<file path="src/rtl/apb_reg_pkg.sv">
// Shared constants for the APB register slave: register map, ID default, FSM states.
package apb_reg_pkg;

  localparam logic [31:0] ID_VALUE_DEF  = 32'h4150_4231;

  localparam logic [31:0] ADDR_NUM      = 32'h0000_0000;
  localparam logic [31:0] ADDR_DATE     = 32'h0000_0004;
  localparam logic [31:0] ADDR_SURNAME  = 32'h0000_0008;
  localparam logic [31:0] ADDR_NAME     = 32'h0000_000C;
  localparam logic [31:0] ADDR_WR_CNT   = 32'h0000_0010;
  localparam logic [31:0] ADDR_ID       = 32'h0000_0014;

  typedef enum logic [1:0] {
    ST_IDLE  = 2'd0,
    ST_SETUP = 2'd1,
    ST_WAIT  = 2'd2,
    ST_RESP  = 2'd3
  } state_e;

  // Misaligned, out-of-map, or a write aimed at a read-only register.
  function automatic logic addr_err(input logic [31:0] addr, input logic wr);
    return (addr[1:0] != 2'b00) || (addr > ADDR_ID) ||
           (wr && ((addr == ADDR_WR_CNT) || (addr == ADDR_ID)));
  endfunction

endpackage

</file>
<file path="src/rtl/apb_reg_slave.sv">
// APB slave with four RW registers, a committed-write counter and a constant ID.
// state    | meaning
// ST_IDLE  | bus idle, waiting for a setup phase (PSEL=1, PENABLE=0)
// ST_SETUP | request latched, waiting for PENABLE
// ST_WAIT  | PREADY held low for WAIT_STATES cycles
// ST_RESP  | PREADY=1 for one cycle, write commits on the closing edge
module apb_reg_slave
  import apb_reg_pkg::*;
#(
  parameter int unsigned WAIT_STATES = 1,
  parameter logic [31:0] ID_VALUE    = ID_VALUE_DEF
) (
  input  logic        PCLK,
  input  logic        PRESET,
  input  logic        PSEL,
  input  logic        PENABLE,
  input  logic        PWRITE,
  input  logic [31:0] PADDR,
  input  logic [31:0] PWDATA,
  output logic [31:0] PRDATA,
  output logic        PREADY,
  output logic        PSLVERR
);

  localparam logic [3:0] WS_LOAD = (WAIT_STATES == 0) ? 4'd0 : 4'(WAIT_STATES - 1);

  state_e      state, state_nxt;
  logic [3:0]  wait_cnt, wait_cnt_nxt;
  logic        capture;
  logic [31:0] addr_q, wdata_q;
  logic        write_q;
  logic [31:0] num, date, surname, name, wr_cnt;
  logic [31:0] rd_mux;
  logic        resp, err, commit;

  always_comb begin
    state_nxt    = state;
    wait_cnt_nxt = wait_cnt;
    capture      = 1'b0;
    case (state)
      ST_IDLE: begin
        if (PSEL && !PENABLE) begin
          state_nxt = ST_SETUP;
          capture   = 1'b1;
        end
      end
      ST_SETUP: begin
        if (!PSEL) begin
          state_nxt = ST_IDLE;
        end else if (PENABLE) begin
          if (WAIT_STATES == 0) begin
            state_nxt = ST_RESP;
          end else begin
            state_nxt    = ST_WAIT;
            wait_cnt_nxt = WS_LOAD;
          end
        end else begin
          capture = 1'b1;
        end
      end
      ST_WAIT: begin
        if (!PSEL) begin
          state_nxt    = ST_IDLE;
          wait_cnt_nxt = 4'd0;
        end else if (wait_cnt == 4'd0) begin
          state_nxt = ST_RESP;
        end else begin
          wait_cnt_nxt = wait_cnt - 4'd1;
        end
      end
      ST_RESP: begin
        if (PSEL && !PENABLE) begin
          state_nxt = ST_SETUP;
          capture   = 1'b1;
        end else begin
          state_nxt = ST_IDLE;
        end
      end
      default: state_nxt = ST_IDLE;
    endcase
  end

  always_comb begin
    rd_mux = 32'd0;
    case (addr_q)
      ADDR_NUM:     rd_mux = num;
      ADDR_DATE:    rd_mux = date;
      ADDR_SURNAME: rd_mux = surname;
      ADDR_NAME:    rd_mux = name;
      ADDR_WR_CNT:  rd_mux = wr_cnt;
      ADDR_ID:      rd_mux = ID_VALUE;
      default:      rd_mux = 32'd0;
    endcase
  end

  assign resp    = (state == ST_RESP);
  assign err     = addr_err(addr_q, write_q);
  assign commit  = resp && write_q && !err;
  assign PREADY  = resp;
  assign PSLVERR = resp && err;
  assign PRDATA  = (resp && !err && !write_q) ? rd_mux : 32'd0;

  always_ff @(posedge PCLK or negedge PRESET) begin
    if (!PRESET) begin
      state    <= ST_IDLE;
      wait_cnt <= 4'd0;
      addr_q   <= 32'd0;
      write_q  <= 1'b0;
      wdata_q  <= 32'd0;
    end else begin
      state    <= state_nxt;
      wait_cnt <= wait_cnt_nxt;
      if (capture) begin
        addr_q  <= PADDR;
        write_q <= PWRITE;
        wdata_q <= PWDATA;
      end
    end
  end

  always_ff @(posedge PCLK or negedge PRESET) begin
    if (!PRESET) begin
      num     <= 32'd0;
      date    <= 32'd0;
      surname <= 32'd0;
      name    <= 32'd0;
      wr_cnt  <= 32'd0;
    end else if (commit) begin
      wr_cnt <= wr_cnt + 32'd1;
      case (addr_q)
        ADDR_NUM:     num     <= wdata_q;
        ADDR_DATE:    date    <= wdata_q;
        ADDR_SURNAME: surname <= wdata_q;
        ADDR_NAME:    name    <= wdata_q;
        default:      ;
      endcase
    end
  end

endmodule
</file>
<file path="config.mk">
export PLATFORM = ihp-sg13g2
export DESIGN_NAME = apb_reg_slave
export DESIGN_NICKNAME = d
export VERILOG_FILES = /design/src/rtl/apb_reg_pkg.sv /design/src/rtl/apb_reg_slave.sv
export SDC_FILE = /design/constraint.sdc
export NUM_CORES = 1
export LEC_CHECK = 0
export BUFFER_PORTS_ARGS = -buffer_cell sg13g2_buf_2
export CAP_MARGIN = 20
export CORE_MARGIN = 35
export CORE_UTILIZATION = 59
export DETAILED_ROUTE_END_ITERATION = 7
export PLACE_DENSITY = 0.83
export SLEW_MARGIN = 20
export SYNTH_ARGS = -nofsm -noshare
export SYNTH_HDL_FRONTEND = slang
export SYNTH_SLANG_ARGS = --single-unit
</file>
<file path="constraint.sdc">
create_clock -name PCLK -period 1.76 [get_ports PCLK]
set_input_delay 0.264 -clock PCLK [delete_from_list [all_inputs] [get_ports PCLK]]
set_output_delay 0.264 -clock PCLK [all_outputs]
set_load 0.02 [all_outputs]
</file>
==> metrics.md, run 1 <==
| Metric | Value |
|---|---|
| Setup crit end kind | output pin |
| Grt ovf | 0 |
| Port Buffers | 102 |
| Final Util | approximately three quarters |
| CP max FO | 5 |
| Share of cells above drive strength 1 | around 25% |
| Die Width | between 200 and 250 µm |
| Die Y | between 200 and 250 µm |
| CTS Buffer Depth | 3 |
| Gate Count Post-Synth | roughly 740 |
| Yosys reg bits | around 230 |
| Hold_buf cts | 0 |
| Initial antenna violation count | 0 |
| Worst setup margin | -0.0364 ns |
| Tapcell Cnt | 0 |
| # DRC | 0 |
| Mapped Area | between 15000 and 20000 µm² |
| Antenna viol nets, final | 0 |
| Wl on Metal2 | around 21000 µm |
| Drt first pass iters | 4 |
| Worst Setup Path Type | register to output pin |
| WP data arrival | around 1.5 ns |
| Vias in the first global route | between 7000 and 8000 |
| Die area | 62200 µm² |
| Pwr/cell area | roughly 560 nW/µm² |
| Fin. max-slew vios | 0 |
| Row cnt | 46 |
| Status | finished with violations |
| Global-route wire length before repair | roughly 57000 µm |
| Top cells by area, synth | dfrbpq_1 (60%), mux2_1 (18%), mux4_1 (6.4%) |
| Drt initial violations | 398 |
| Total Wirelength | between 30000 and 40000 µm |
| Most frequent cells after synthesis | dfrbpq_1 (231), mux2_1 (192), nor2_1 (45), mux4_1 (32), xnor2_1 (31) |
| Metal3 wire len | 15000 µm |
| # IOs | approximately 100 |
| Metal4 Wirelength | between 1500 and 2000 µm |
| Initial Utilization | 61.0% |
| Ant. Diodes | 0 |
| Post-synthesis sequential area ratio | between 50% and 60% |
| Achievable frequency | between 0.5 and 0.6 GHz |
| Failing checks | setup timing |
| WP data required | about 1.5 ns |
| Min Hold Slack | 0.163 ns |
| H-tree Lvls | 3 |
| Final hold vios | 0 |
| Max-cap check violation count | 0 |
| Synth unique cells | 28 |
| Total leakage power | 727 nW |
| Area grow syn2layout | 20.8% |
| Total CTS buffers | 38 |
| Headroom to the max-slew limit | just under 90% |
| Post-synth top flop | dfrbpq_1 |
| Worst-skew pair later-pin latency | ~0.29 ns |
| Synth area leader | dfrbpq_1 |
| Clk_skew | between 0.006 and 0.007 ns |
| Vias | around 7000 |
| Post-synth top area share | 59.6% |
| CTS root buf | buf_8 |
| Setup TNS | -0.142 ns |
| CTS tree | built |
| Syn Area/Cell | roughly 26 µm² |
| Final net count | between 1000 and 1500 |
| Syn nets | approximately 810 |
| Final setup viols | 14 |
| Largest net degree at the start of global routing | 9 |
| Dpl hpwl | 27800 µm |
| Worst Tran Pin Value | around 0.29 ns |
| Ys Warns | 1 |
| Min cycle time layout | between 1.5 and 2 ns |
| Maximum VDD drop | 5850 µV |
| Max-fanout violation count | 0 |
| Tcrit/Tclk final | 102% |
| RePlAce Congestion | 0.513 |
| Clk sink count | 231 |
| Drt wl/cell | between 30 and 40 µm |
| Core Region | between 30000 and 40000 µm² |
| HP Class | primary input to register |
| Most common cell in the netlist | dfrbpq_1 |
| Critical Path Start Type | register |
| Total GRT Usage | between 7 and 8% |
| Vias per cell | 7.25 |
| RSZ-0062 raised after global routing | yes |
| Clk pin slew, worst setup/hold paths | 0.03 ns |
[final cells by class]
cell class | instances | area, µm²
Multi-Input combinational cell | 450 | 7180
Fill cell | 1108 | 8190
Clock buffer | 41 | 1660
Timing Repair Buffer | 241 | 2730
Inverter | 6 | 32.7
Sequential cell | 231 | 11300
Clock inverter | 1 | 5.44
[logic make-up after synthesis]
logic type	after synthesis	synth area share [%]
flops	231	59.6
compound gates	45	2.40
mux	224	24.8
buf+inv	61	3.57
simple gates	149	7.23
xor+xnor	32	2.45
[through the flow]
| step | power, W | setup slack [ns] | instances | cell area, µm² |
|---|---|---|---|---|
| finish | 0.0130 | -0.0364 | 970 | 22900 |
| floorplan | 0.00810 | 0.433 | 742 | 19000 |
| detailed placement | 0.00842 | 0.0339 | 915 | 20400 |
| global route | 0.0132 | -0.149 | 970 | 22900 |
| global placement | 0.00838 | 0.133 | 914 | 20400 |
| CTS | 0.0129 | -0.0337 | 967 | 22700 |
[power by group]
group / internal (W) / switching [W] / total, W
logic: 0.000502 / 0.000333 / 0.000835
registers: 0.00740 / 0.000179 / 0.00758
clock network: 0.00301 / 0.00153 / 0.00454
[sequential cells by signal (all words and copies together) (netlist names)]
signal and count:
wr_cnt 32, name 32, wait_cnt 4, wdata_q 32
write_q 1, state 2, surname 32, date 32
addr_q 32, num 32
[worst paths after layout]
check	startpoint	end	slack, ns	depth (start not counted)
setup / recovery	addr_q[24]$_DFFE_PN0P_	PRDATA[4]	-0.04	8
hold / removal	PWDATA[1]	wdata_q[1]$_DFFE_PN0P_	0.16	2
setup reg to reg	addr_q[24]$_DFFE_PN0P_	wr_cnt[7]$_DFFE_PN0P_	0.08	13
hold reg to reg	wr_cnt[31]$_DFFE_PN0P_	wr_cnt[31]$_DFFE_PN0P_	0.29	1
max in group asynchronous	PRESET	name[2]$_DFFE_PN0P_	0.88	5
min in group asynchronous	PRESET	surname[15]$_DFFE_PN0P_	0.22	1
[layer usage]
metal,up-vias,global-route usage (%),share of wire (%)
Metal5,-,0,0
Metal4,0,0.553,5.2
Metal1,3374,-,-
Metal3,230,11.1,39
Metal2,3425,21.0,55
[critical path: stages (launching register included)]
cell and delay, ns:
dfrbpq_2 0.19, nor4_2 0.14, nand4_1 0.12, buf_2 0.11, nor2_2 0.08, nand3_1 0.15
buf_1 0.15, a21oi_1 0.15, buf_2 0.15
[timing repair]
item,4_1_cts,5_1_grt
pin swaps,19,7
setup endpoints to repair,33,173
setup buffers,10,4
resized for setup,73,38
[cells in the final DEF, fill, tap and decap left out, types with 3 or more instances in the layout]
cell type	count
dfrbpq_1	222
mux2_1	192
buf_2	100
buf_1	90
buf_8	46
buf_16	35
mux4_1	32
xnor2_1	31
nor2_1	25
a22oi_1	23
nor2_2	20
nand2_1	19
nand4_1	18
nand3_1	17
and2_1	13
buf_4	11
a21oi_1	10
or3_1	9
dfrbpq_2	9
inv_1	7
nor4_2	7
a21oi_2	5
o21ai_1	5
nor2b_1	4
and4_1	4
nor3_2	3
and3_1	3
No activity file was read; power rests on OpenSTA's default activity.
==> run 2: changes to the inputs <==
--- a/config.mk
+++ b/config.mk
@@ -5,12 +5,13 @@
 export SDC_FILE = /design/constraint.sdc
 export NUM_CORES = 1
 export LEC_CHECK = 0
+export ABC_AREA = 1
 export BUFFER_PORTS_ARGS = -buffer_cell sg13g2_buf_2
 export CAP_MARGIN = 20
 export CORE_MARGIN = 35
-export CORE_UTILIZATION = 59
+export CORE_UTILIZATION = 58
 export DETAILED_ROUTE_END_ITERATION = 7
-export PLACE_DENSITY = 0.83
+export PLACE_DENSITY = 0.81
 export SLEW_MARGIN = 20
 export SYNTH_ARGS = -nofsm -noshare
 export SYNTH_HDL_FRONTEND = slang
==> constraint.sdc (replaced) <==
create_clock -name PCLK -period 1.76 [get_ports PCLK]
set_input_delay 0.352 -clock PCLK [delete_from_list [all_inputs] [get_ports PCLK]]
set_output_delay 0.352 -clock PCLK [all_outputs]
set_load 0.02 [all_outputs]
==> metrics.md, run 2 <==
| Metric | Value |
|---|---|
| Status | finished with violations |
| Failing checks | setup timing |
| Post-synthesis simple-gate area fraction | approximately 15% |
| Syn Area/Cell | between 15 and 20 µm² |
| Top Usage Layer GRT | Metal2 |
| Ys Warns | 1 |
| Grt ovf | 0 |
| Number of cells after detailed placement | 1297 |
| Most common cell in the netlist | dfrbpq_1 |
| Ant. Diodes | 0 |
| Port Buffers | roughly 100 |
| Critical Path Start Type | register |
| Headroom to the max-slew limit | ~90% |
| Core Region | between 30000 and 40000 µm² |
| Die Width | 249 µm |
| Achievable frequency | between 0.4 and 0.5 GHz |
| Die Y | about 250 µm |
| # IOs | 103 |
| Slowest stage cell, crit path | dfrbpq_1 |
| Metal2 usage | between 20% and 30% |
| Clk pin slew, worst setup/hold paths | about 0.02 ns |
| Final hold vios | 0 |
| RePlAce Congestion | between 0.4 and 0.5 |
| RSZ-0062 raised after global routing | yes |
| DP Area | about 21000 µm² |
| Share of cells above drive strength 1 | 29.3% |
| Synth unique cells | 25 |
| Row cnt | 46 |
| Top cells by area, synth | dfrbpq_1 (61%), nand2_1 (7.8%), o21ai_1 (6.9%) |
| Post-synth top area share | around three fifths |
| Vias in the first global route | 8782 |
| Commonest non-fill, non-tap cells in the layout | dfrbpq_1 (228), o21ai_1 (141), nand2_1 (138) |
| Min-Delay Endpoint | wdata_q[9]$_DFFE_PN0P_ |
| Commonest non-fill, non-tap cell in the layout | dfrbpq_1 |
| Metal3 Use GR | 12.3% |
| Kind of cell adding the most delay to the critical path | simple AND/OR/NAND/NOR gates |
| Max-cap check violation count | 0 |
| WP data required | 1.41 ns |
| Tcrit/Tclk final | 131% |
| Hold path start | PWDATA[9] |
| Tapcell Cnt | 0 |
| Worst Tran Pin Value | around 0.28 ns |
| # DRC | 0 |
| Vias | around 9500 |
| Drt wl/cell | approximately 35 µm |
| Reg-to-Reg Start | addr_q[25]$_DFFE_PN0P_ |
| Worst setup margin | -0.553 ns |
| Largest net degree at the start of global routing | 9 |
| CTS Buffer Depth | 3 |
| Total Wirelength | around 48000 µm |
| Final setup viols | approximately 180 |
| Worst Reg2Reg Path Length in Cells | 15 |
| Worst Hold Depth | 3 |
| Mapped Area | ~19000 µm² |
| Initial Utilization | about 60% |
| Fin. max-slew vios | 0 |
| Die area | 62000 µm² |
| Most frequent cells after synthesis | dfrbpq_1 (231), nand2_1 (199), o21ai_1 (141), nor2_1 (88), inv_1 (74) |
| Metal4 Use GR | 0.249% |
| Mux share of post-synthesis cell area | around 2.1% |
| Non-filler cells, final | 1384 |
| Drt initial violations | around 740 |
| CP max FO | 8 |
| Post-synth top flop | dfrbpq_1 |
| CTS root buf | buf_8 |
| Post-synthesis sequential area ratio | around three fifths |
| Max-fanout violation count | 0 |
| Gate Count Post-Synth | ~1100 |
| Maximum VDD drop | roughly 7900 µV |
| Antenna viol nets, final | 0 |
| HP Class | primary input to register |
| Largest family of logic cells by synthesized area | simple AND/OR/NAND/NOR gates |
| Global-route wire length before repair | roughly 61000 µm |
| Worst Setup Path Type | register to output pin |
| Crit Reg-Reg Endpoint | wr_cnt[28]$_DFFE_PN0P_ |
| Total CTS buffers | 38 |
| Final Util | 82.2% |
| Area grow syn2layout | 37.4% |
| Syn nets | 1132 |
| H-tree Lvls | 3 |
| Compound-Gate Fraction of Synth Area | roughly 15% |
| Total GRT Usage | 8.34% |
| Vias per cell | ~6.9 |
| Synth area leader | dfrbpq_1 |
| XOR/XNOR Fraction of Synth Area | around 2.0% |
| Setup crit end kind | output pin |
| Most common cell on crit path | nand2_2 |
| Drt first pass iters | 4 |
| Min cycle time layout | about 2.3 ns |
| Worst-skew pair later-pin latency | approximately 0.30 ns |
| Final net count | 1451 |
| Clk sink count | 231 |
| Critical path cell sequence | nor2_2 > nand2_2 > nor2_2 > nand2_2 > buf_2 > nor3_2 > buf_1 > nand2_2 > nor2b_2 > buf_8 > buf_1 > a22oi_1 > a21oi_2 > buf_8 |
| Yosys reg bits | 231 |
| WP data arrival | 1.96 ns |
| Pwr/cell area | 520 nW/µm² |
| CTS tree | built |
| Total leakage power | 626 nW |
| Dpl hpwl | roughly 29000 µm |
| Final Cell Area | ~26000 µm² |
| Clk_skew | about 0.012 ns |
| Slowest cell delay on critical path | 0.19 ns |
| Flop-to-flop setup slack | -0.39 ns |
| Min Hold Slack | around 0.24 ns |
| Bufs and invs on worst path | 5 |
| Initial antenna violation count | 0 |
run 2: changes by cell type after synthesis, moves of 12 or more:
| cell | change |
|---|---|
| mux4_1 | -32 |
| o21ai_1 | +136 |
| nor2_2 | +12 |
| buf_1 | +33 |
| inv_1 | +68 |
| nand2_1 | +180 |
| a221oi_1 | +28 |
| mux2_1 | -170 |
| buf_8 | -13 |
| xnor2_1 | -12 |
| a21oi_1 | +56 |
| nor2_1 | +43 |
run 2: logic make-up (layout without fill, tap and decap cells):
family / count (synthesis) / count (layout)
AND/OR/NAND/NOR: 366 / 366
AO/OA/AOI/OAI: 274 / 274
flip-flops: 231 / 231
buffers and inverters: 145 / 466
XOR/XNOR: 25 / 25
multiplexers: 22 / 22
run 2: repair_timing:
action | in CTS | in global routing
resized for setup | 73 | 249
pin swaps | 14 | 29
hold buffers | 0 | 0
endpoints found under the setup margin | 87 | 185
setup buffers | 14 | 36
run 2: report_power, final:
group / switching, W / internal [W]
sequential: 0.000134 / 0.00762
clock: 0.00159 / 0.00301
combinational: 0.000592 / 0.000342
total: 0.00231 / 0.0110
run 2: metal layers:
layer	wire length [µm]	vias to the layer above
Metal2	24900	4533
Metal1	-	4406
Metal3	18800	582
Metal4	4000	18
Metal5	56	-
run 2: per-stage QoR:
| stage | total power [W] | setup WS [ns] | setup TNS (ns) |
|---|---|---|---|
| finish | 0.0133 | -0.553 | -54.11 |
| global route | 0.0136 | -0.689 | -76.99 |
| CTS | 0.0132 | -0.444 | -15.91 |
| detailed placement | 0.00867 | -0.216 | -6.07 |
| global placement | 0.00862 | -0.0341 | -0.227 |
| floorplan | 0.00827 | 0.0279 | 0 |
run 2: how the worst max path moves through the flow:
stage / startpoint / endpoint / slack, ns / cells past startpoint
finish: addr_q[25]$_DFFE_PN0P_ / PRDATA[12] / -0.55 / 14
global route: addr_q[23]$_DFFE_PN0P_ / PRDATA[29] / -0.69 / 16
CTS: addr_q[16]$_DFFE_PN0P_ / PRDATA[31] / -0.44 / 14
detailed placement: addr_q[25]$_DFFE_PN0P_ / PRDATA[20] / -0.22 / 14
global placement: addr_q[11]$_DFFE_PN0P_ / PRDATA[1] / -0.03 / 14
floorplan: addr_q[28]$_DFFE_PN0P_ / PRDATA[30] / 0.03 / 13
run 2: area by class of cell:
cell class              instances  area [µm²]
clock buffers                  41        1660
repair buffers                342        5280
clock inverters                 1        5.44
inverters                      82         488
multi-input cells             687        6770
flip-flops and latches        231       11300
fillers                       930        5510
run 2: worst register-to-register path: stages (launching register included):
cell	delay [ns]
dfrbpq_1	0.19
nor2_2	0.07
nand2_2	0.07
nor2_2	0.06
nand2_2	0.10
buf_2	0.11
nor3_2	0.18
buf_2	0.14
nand4_1	0.19
buf_2	0.16
nor3_2	0.15
nand4_1	0.15
buf_2	0.14
nor3_2	0.13
nand3_1	0.13
nand2_1	0.07
==> run 3: changes to the inputs <==
--- a/config.mk
+++ b/config.mk
@@ -10,6 +10,7 @@
 export CAP_MARGIN = 20
 export CORE_MARGIN = 35
 export CORE_UTILIZATION = 58
+export CTS_BUF_LIST = sg13g2_buf_16
 export DETAILED_ROUTE_END_ITERATION = 7
 export PLACE_DENSITY = 0.81
 export SLEW_MARGIN = 20
==> metrics.md, run 3 (synthesized netlist as in run 2, its figures left out) <==
| Metric | Value |
|---|---|
| Status | finished with violations |
| Failing checks | setup timing |
| Total leakage power | approximately 610 nW |
| RePlAce Congestion | around 0.50 |
| Final Util | between 80 and 90% |
| WP data required | between 1 and 1.5 ns |
| Pwr/cell area | ~530 nW/µm² |
| Vias in the first global route | 8845 |
| Dpl hpwl | roughly 30000 µm |
| Setup TNS | -32.48 ns |
| # IOs | 103 |
| Worst-skew pair later-pin latency | between 0.2 and 0.3 ns |
| Max-cap check violation count | 0 |
| Commonest non-fill, non-tap cell in the layout | dfrbpq_1 |
| Final net count | approximately 1500 |
| Drt first pass iters | 5 |
| Worst Setup Path Type | register to output pin |
| Stages on the worst setup path | 12 |
| Commonest non-fill, non-tap cells in the layout | dfrbpq_1 (228), o21ai_1 (141), nand2_1 (138) |
| Fin. max-slew vios | 0 |
| Critical path cell sequence | nor3_2 > nand2_1 > nor3_2 > nand2_2 > inv_2 > nor2_2 > o21ai_1 > nand3_1 > buf_8 > buf_1 > nor2b_1 > buf_2 |
| Total GRT Usage | 8.53% |
| Bufs and invs on worst path | 4 |
| Final Cell Area | approximately 26000 µm² |
| Drt wl/cell | ~36 µm |
| Hold_buf cts | 0 |
| Achievable frequency | roughly 0.44 GHz |
| Non-filler cells, final | 1392 |
| Ant. Diodes | 0 |
| Worst Tran Pin Value | roughly 0.3 ns |
| CTS root buf | buf_16 |
| Die Y | ~250 µm |
| Critical Path Start Type | register |
| Area grow syn2layout | 38.3% |
| Worst Hold Depth | 3 |
| Initial antenna violation count | 0 |
| Maximum VDD drop | a little under 6000 µV |
| Antenna viol nets, final | 0 |
| Slowest stage cell, crit path | nand3_1 |
| # DRC | 0 |
| RSZ-0062 raised after global routing | yes |
| Initial Utilization | between 50% and 60% |
| Final setup viols | 174 |
| Number of cells after detailed placement | 1297 |
| Final Power | about 0.014 W |
| Kind of cell adding the most delay to the critical path | simple AND/OR/NAND/NOR gates |
| WP data arrival | about 1.9 ns |
| Clk sink count | 231 |
| Clk_skew | approximately 0.010 ns |
| Clk pin slew, worst setup/hold paths | 0.02 ns |
| Most common cell on crit path | nor3_2 |
| Share of cells above drive strength 1 | just under 30% |
| H-tree Lvls | 3 |
| Tcrit/Tclk final | 128% |
| Setup crit end kind | output pin |
| CTS Buffer Depth | 3 |
| Worst setup margin | -0.494 ns |
| Port Buffers | roughly 100 |
| Worst Reg2Reg Path Length in Cells | 16 |
| Global-route wire length before repair | between 60000 and 70000 µm |
| Metal4 Use GR | less than 1% |
| Headroom to the max-slew limit | about nine tenths |
| Grt ovf | 0 |
| Metal3 Use GR | about an eighth |
| Max-fanout violation count | 0 |
| CP max FO | 7 |
| Drt initial violations | roughly 880 |
| Largest net degree at the start of global routing | 9 |
| Die area | roughly 62000 µm² |
| HP Class | primary input to register |
| Die Width | 249 µm |
| Row cnt | 46 |
| Final hold vios | 0 |
| Slowest cell delay on critical path | about 0.20 ns |
| Top Usage Layer GRT | Metal2 |
| Vias per cell | 6.96 |
| CTS tree | built |
| Tapcell Cnt | 0 |
| Total Wirelength | roughly 50000 µm |
| Core Region | 31000 µm² |
| DP Area | between 20000 and 25000 µm² |
| Vias | between 9000 and 10000 |
| Metal2 usage | between 20% and 30% |
| Total CTS buffers | 38 |
| Min cycle time layout | roughly 2.3 ns |
[run 3: cell count changes in the layout (fill, tap and decap cells not counted), sizes merged]
| cell | change |
|---|---|
| buf | +8 |
[run 3: metal layers]
layer / up-vias / routed length, µm
Metal4: 15 / 4660
Metal2: 4621 / 26000
Metal5: - / 55
Metal1: 4418 / -
Metal3: 629 / 18900
[run 3: power breakdown]
group          switching, W  internal (W)
Clock               0.00166       0.00339
Sequential         0.000136       0.00762
Combinational      0.000602      0.000339
[run 3: timing repair]
| action | 4_1_cts | 5_1_grt |
|---|---|---|
| gates resized for setup | 60 | 258 |
| pin swaps | 14 | 34 |
| endpoints found under the setup margin | 85 | 175 |
| endpoints found under the hold margin | 0 | 0 |
| setup buffers | 14 | 44 |
[run 3: layout make-up]
type,count,area (µm²)
Clock inverter,1,5.44
Inverter,82,488
Timing Repair Buffer,350,5290
Multi-Input combinational cell,687,6750
Fill cell,941,5330
Clock buffer,41,1860
Sequential cell,231,11300
[run 3: final timing paths]
kind	from	end	slack, ns
max in group asynchronous	PRESET	num[31]$_DFFE_PN0P_	0.78
hold / removal	PWDATA[9]	wdata_q[9]$_DFFE_PN0P_	0.27
setup / recovery	addr_q[7]$_DFFE_PN0P_	PRDATA[14]	-0.49
min in group asynchronous	PRESET	surname[12]$_DFFE_PN0P_	0.48
hold reg to reg	wait_cnt[3]$_DFFE_PN0P_	wait_cnt[3]$_DFFE_PN0P_	0.28
setup reg to reg	addr_q[22]$_DFFE_PN0P_	wr_cnt[28]$_DFFE_PN0P_	-0.23
[run 3: per-stage QoR]
stage / setup slack [ns] / hold WS, ns
2_1_floorplan: 0.0279 / 0.257
3_3_place_gp: -0.0341 / 0.266
3_5_place_dp: -0.216 / 0.276
4_1_cts: -0.428 / 0.251
5_1_grt: -0.638 / 0.233
6_report: -0.494 / 0.270
[run 3: worst reg2reg max path: stages (launching register included)]
cell and delay [ns]:
dfrbpq_1 0.19, nor2_2 0.07, nand2_2 0.07, nor2_2 0.06, nand2_2 0.08, buf_2 0.09, nor3_2 0.12, buf_2 0.12
nand4_1 0.16, buf_2 0.15, nor3_2 0.13, nand4_1 0.15, buf_2 0.14, nor2_2 0.10, nand3_1 0.12, nand2_1 0.07
nand2_1 0.05
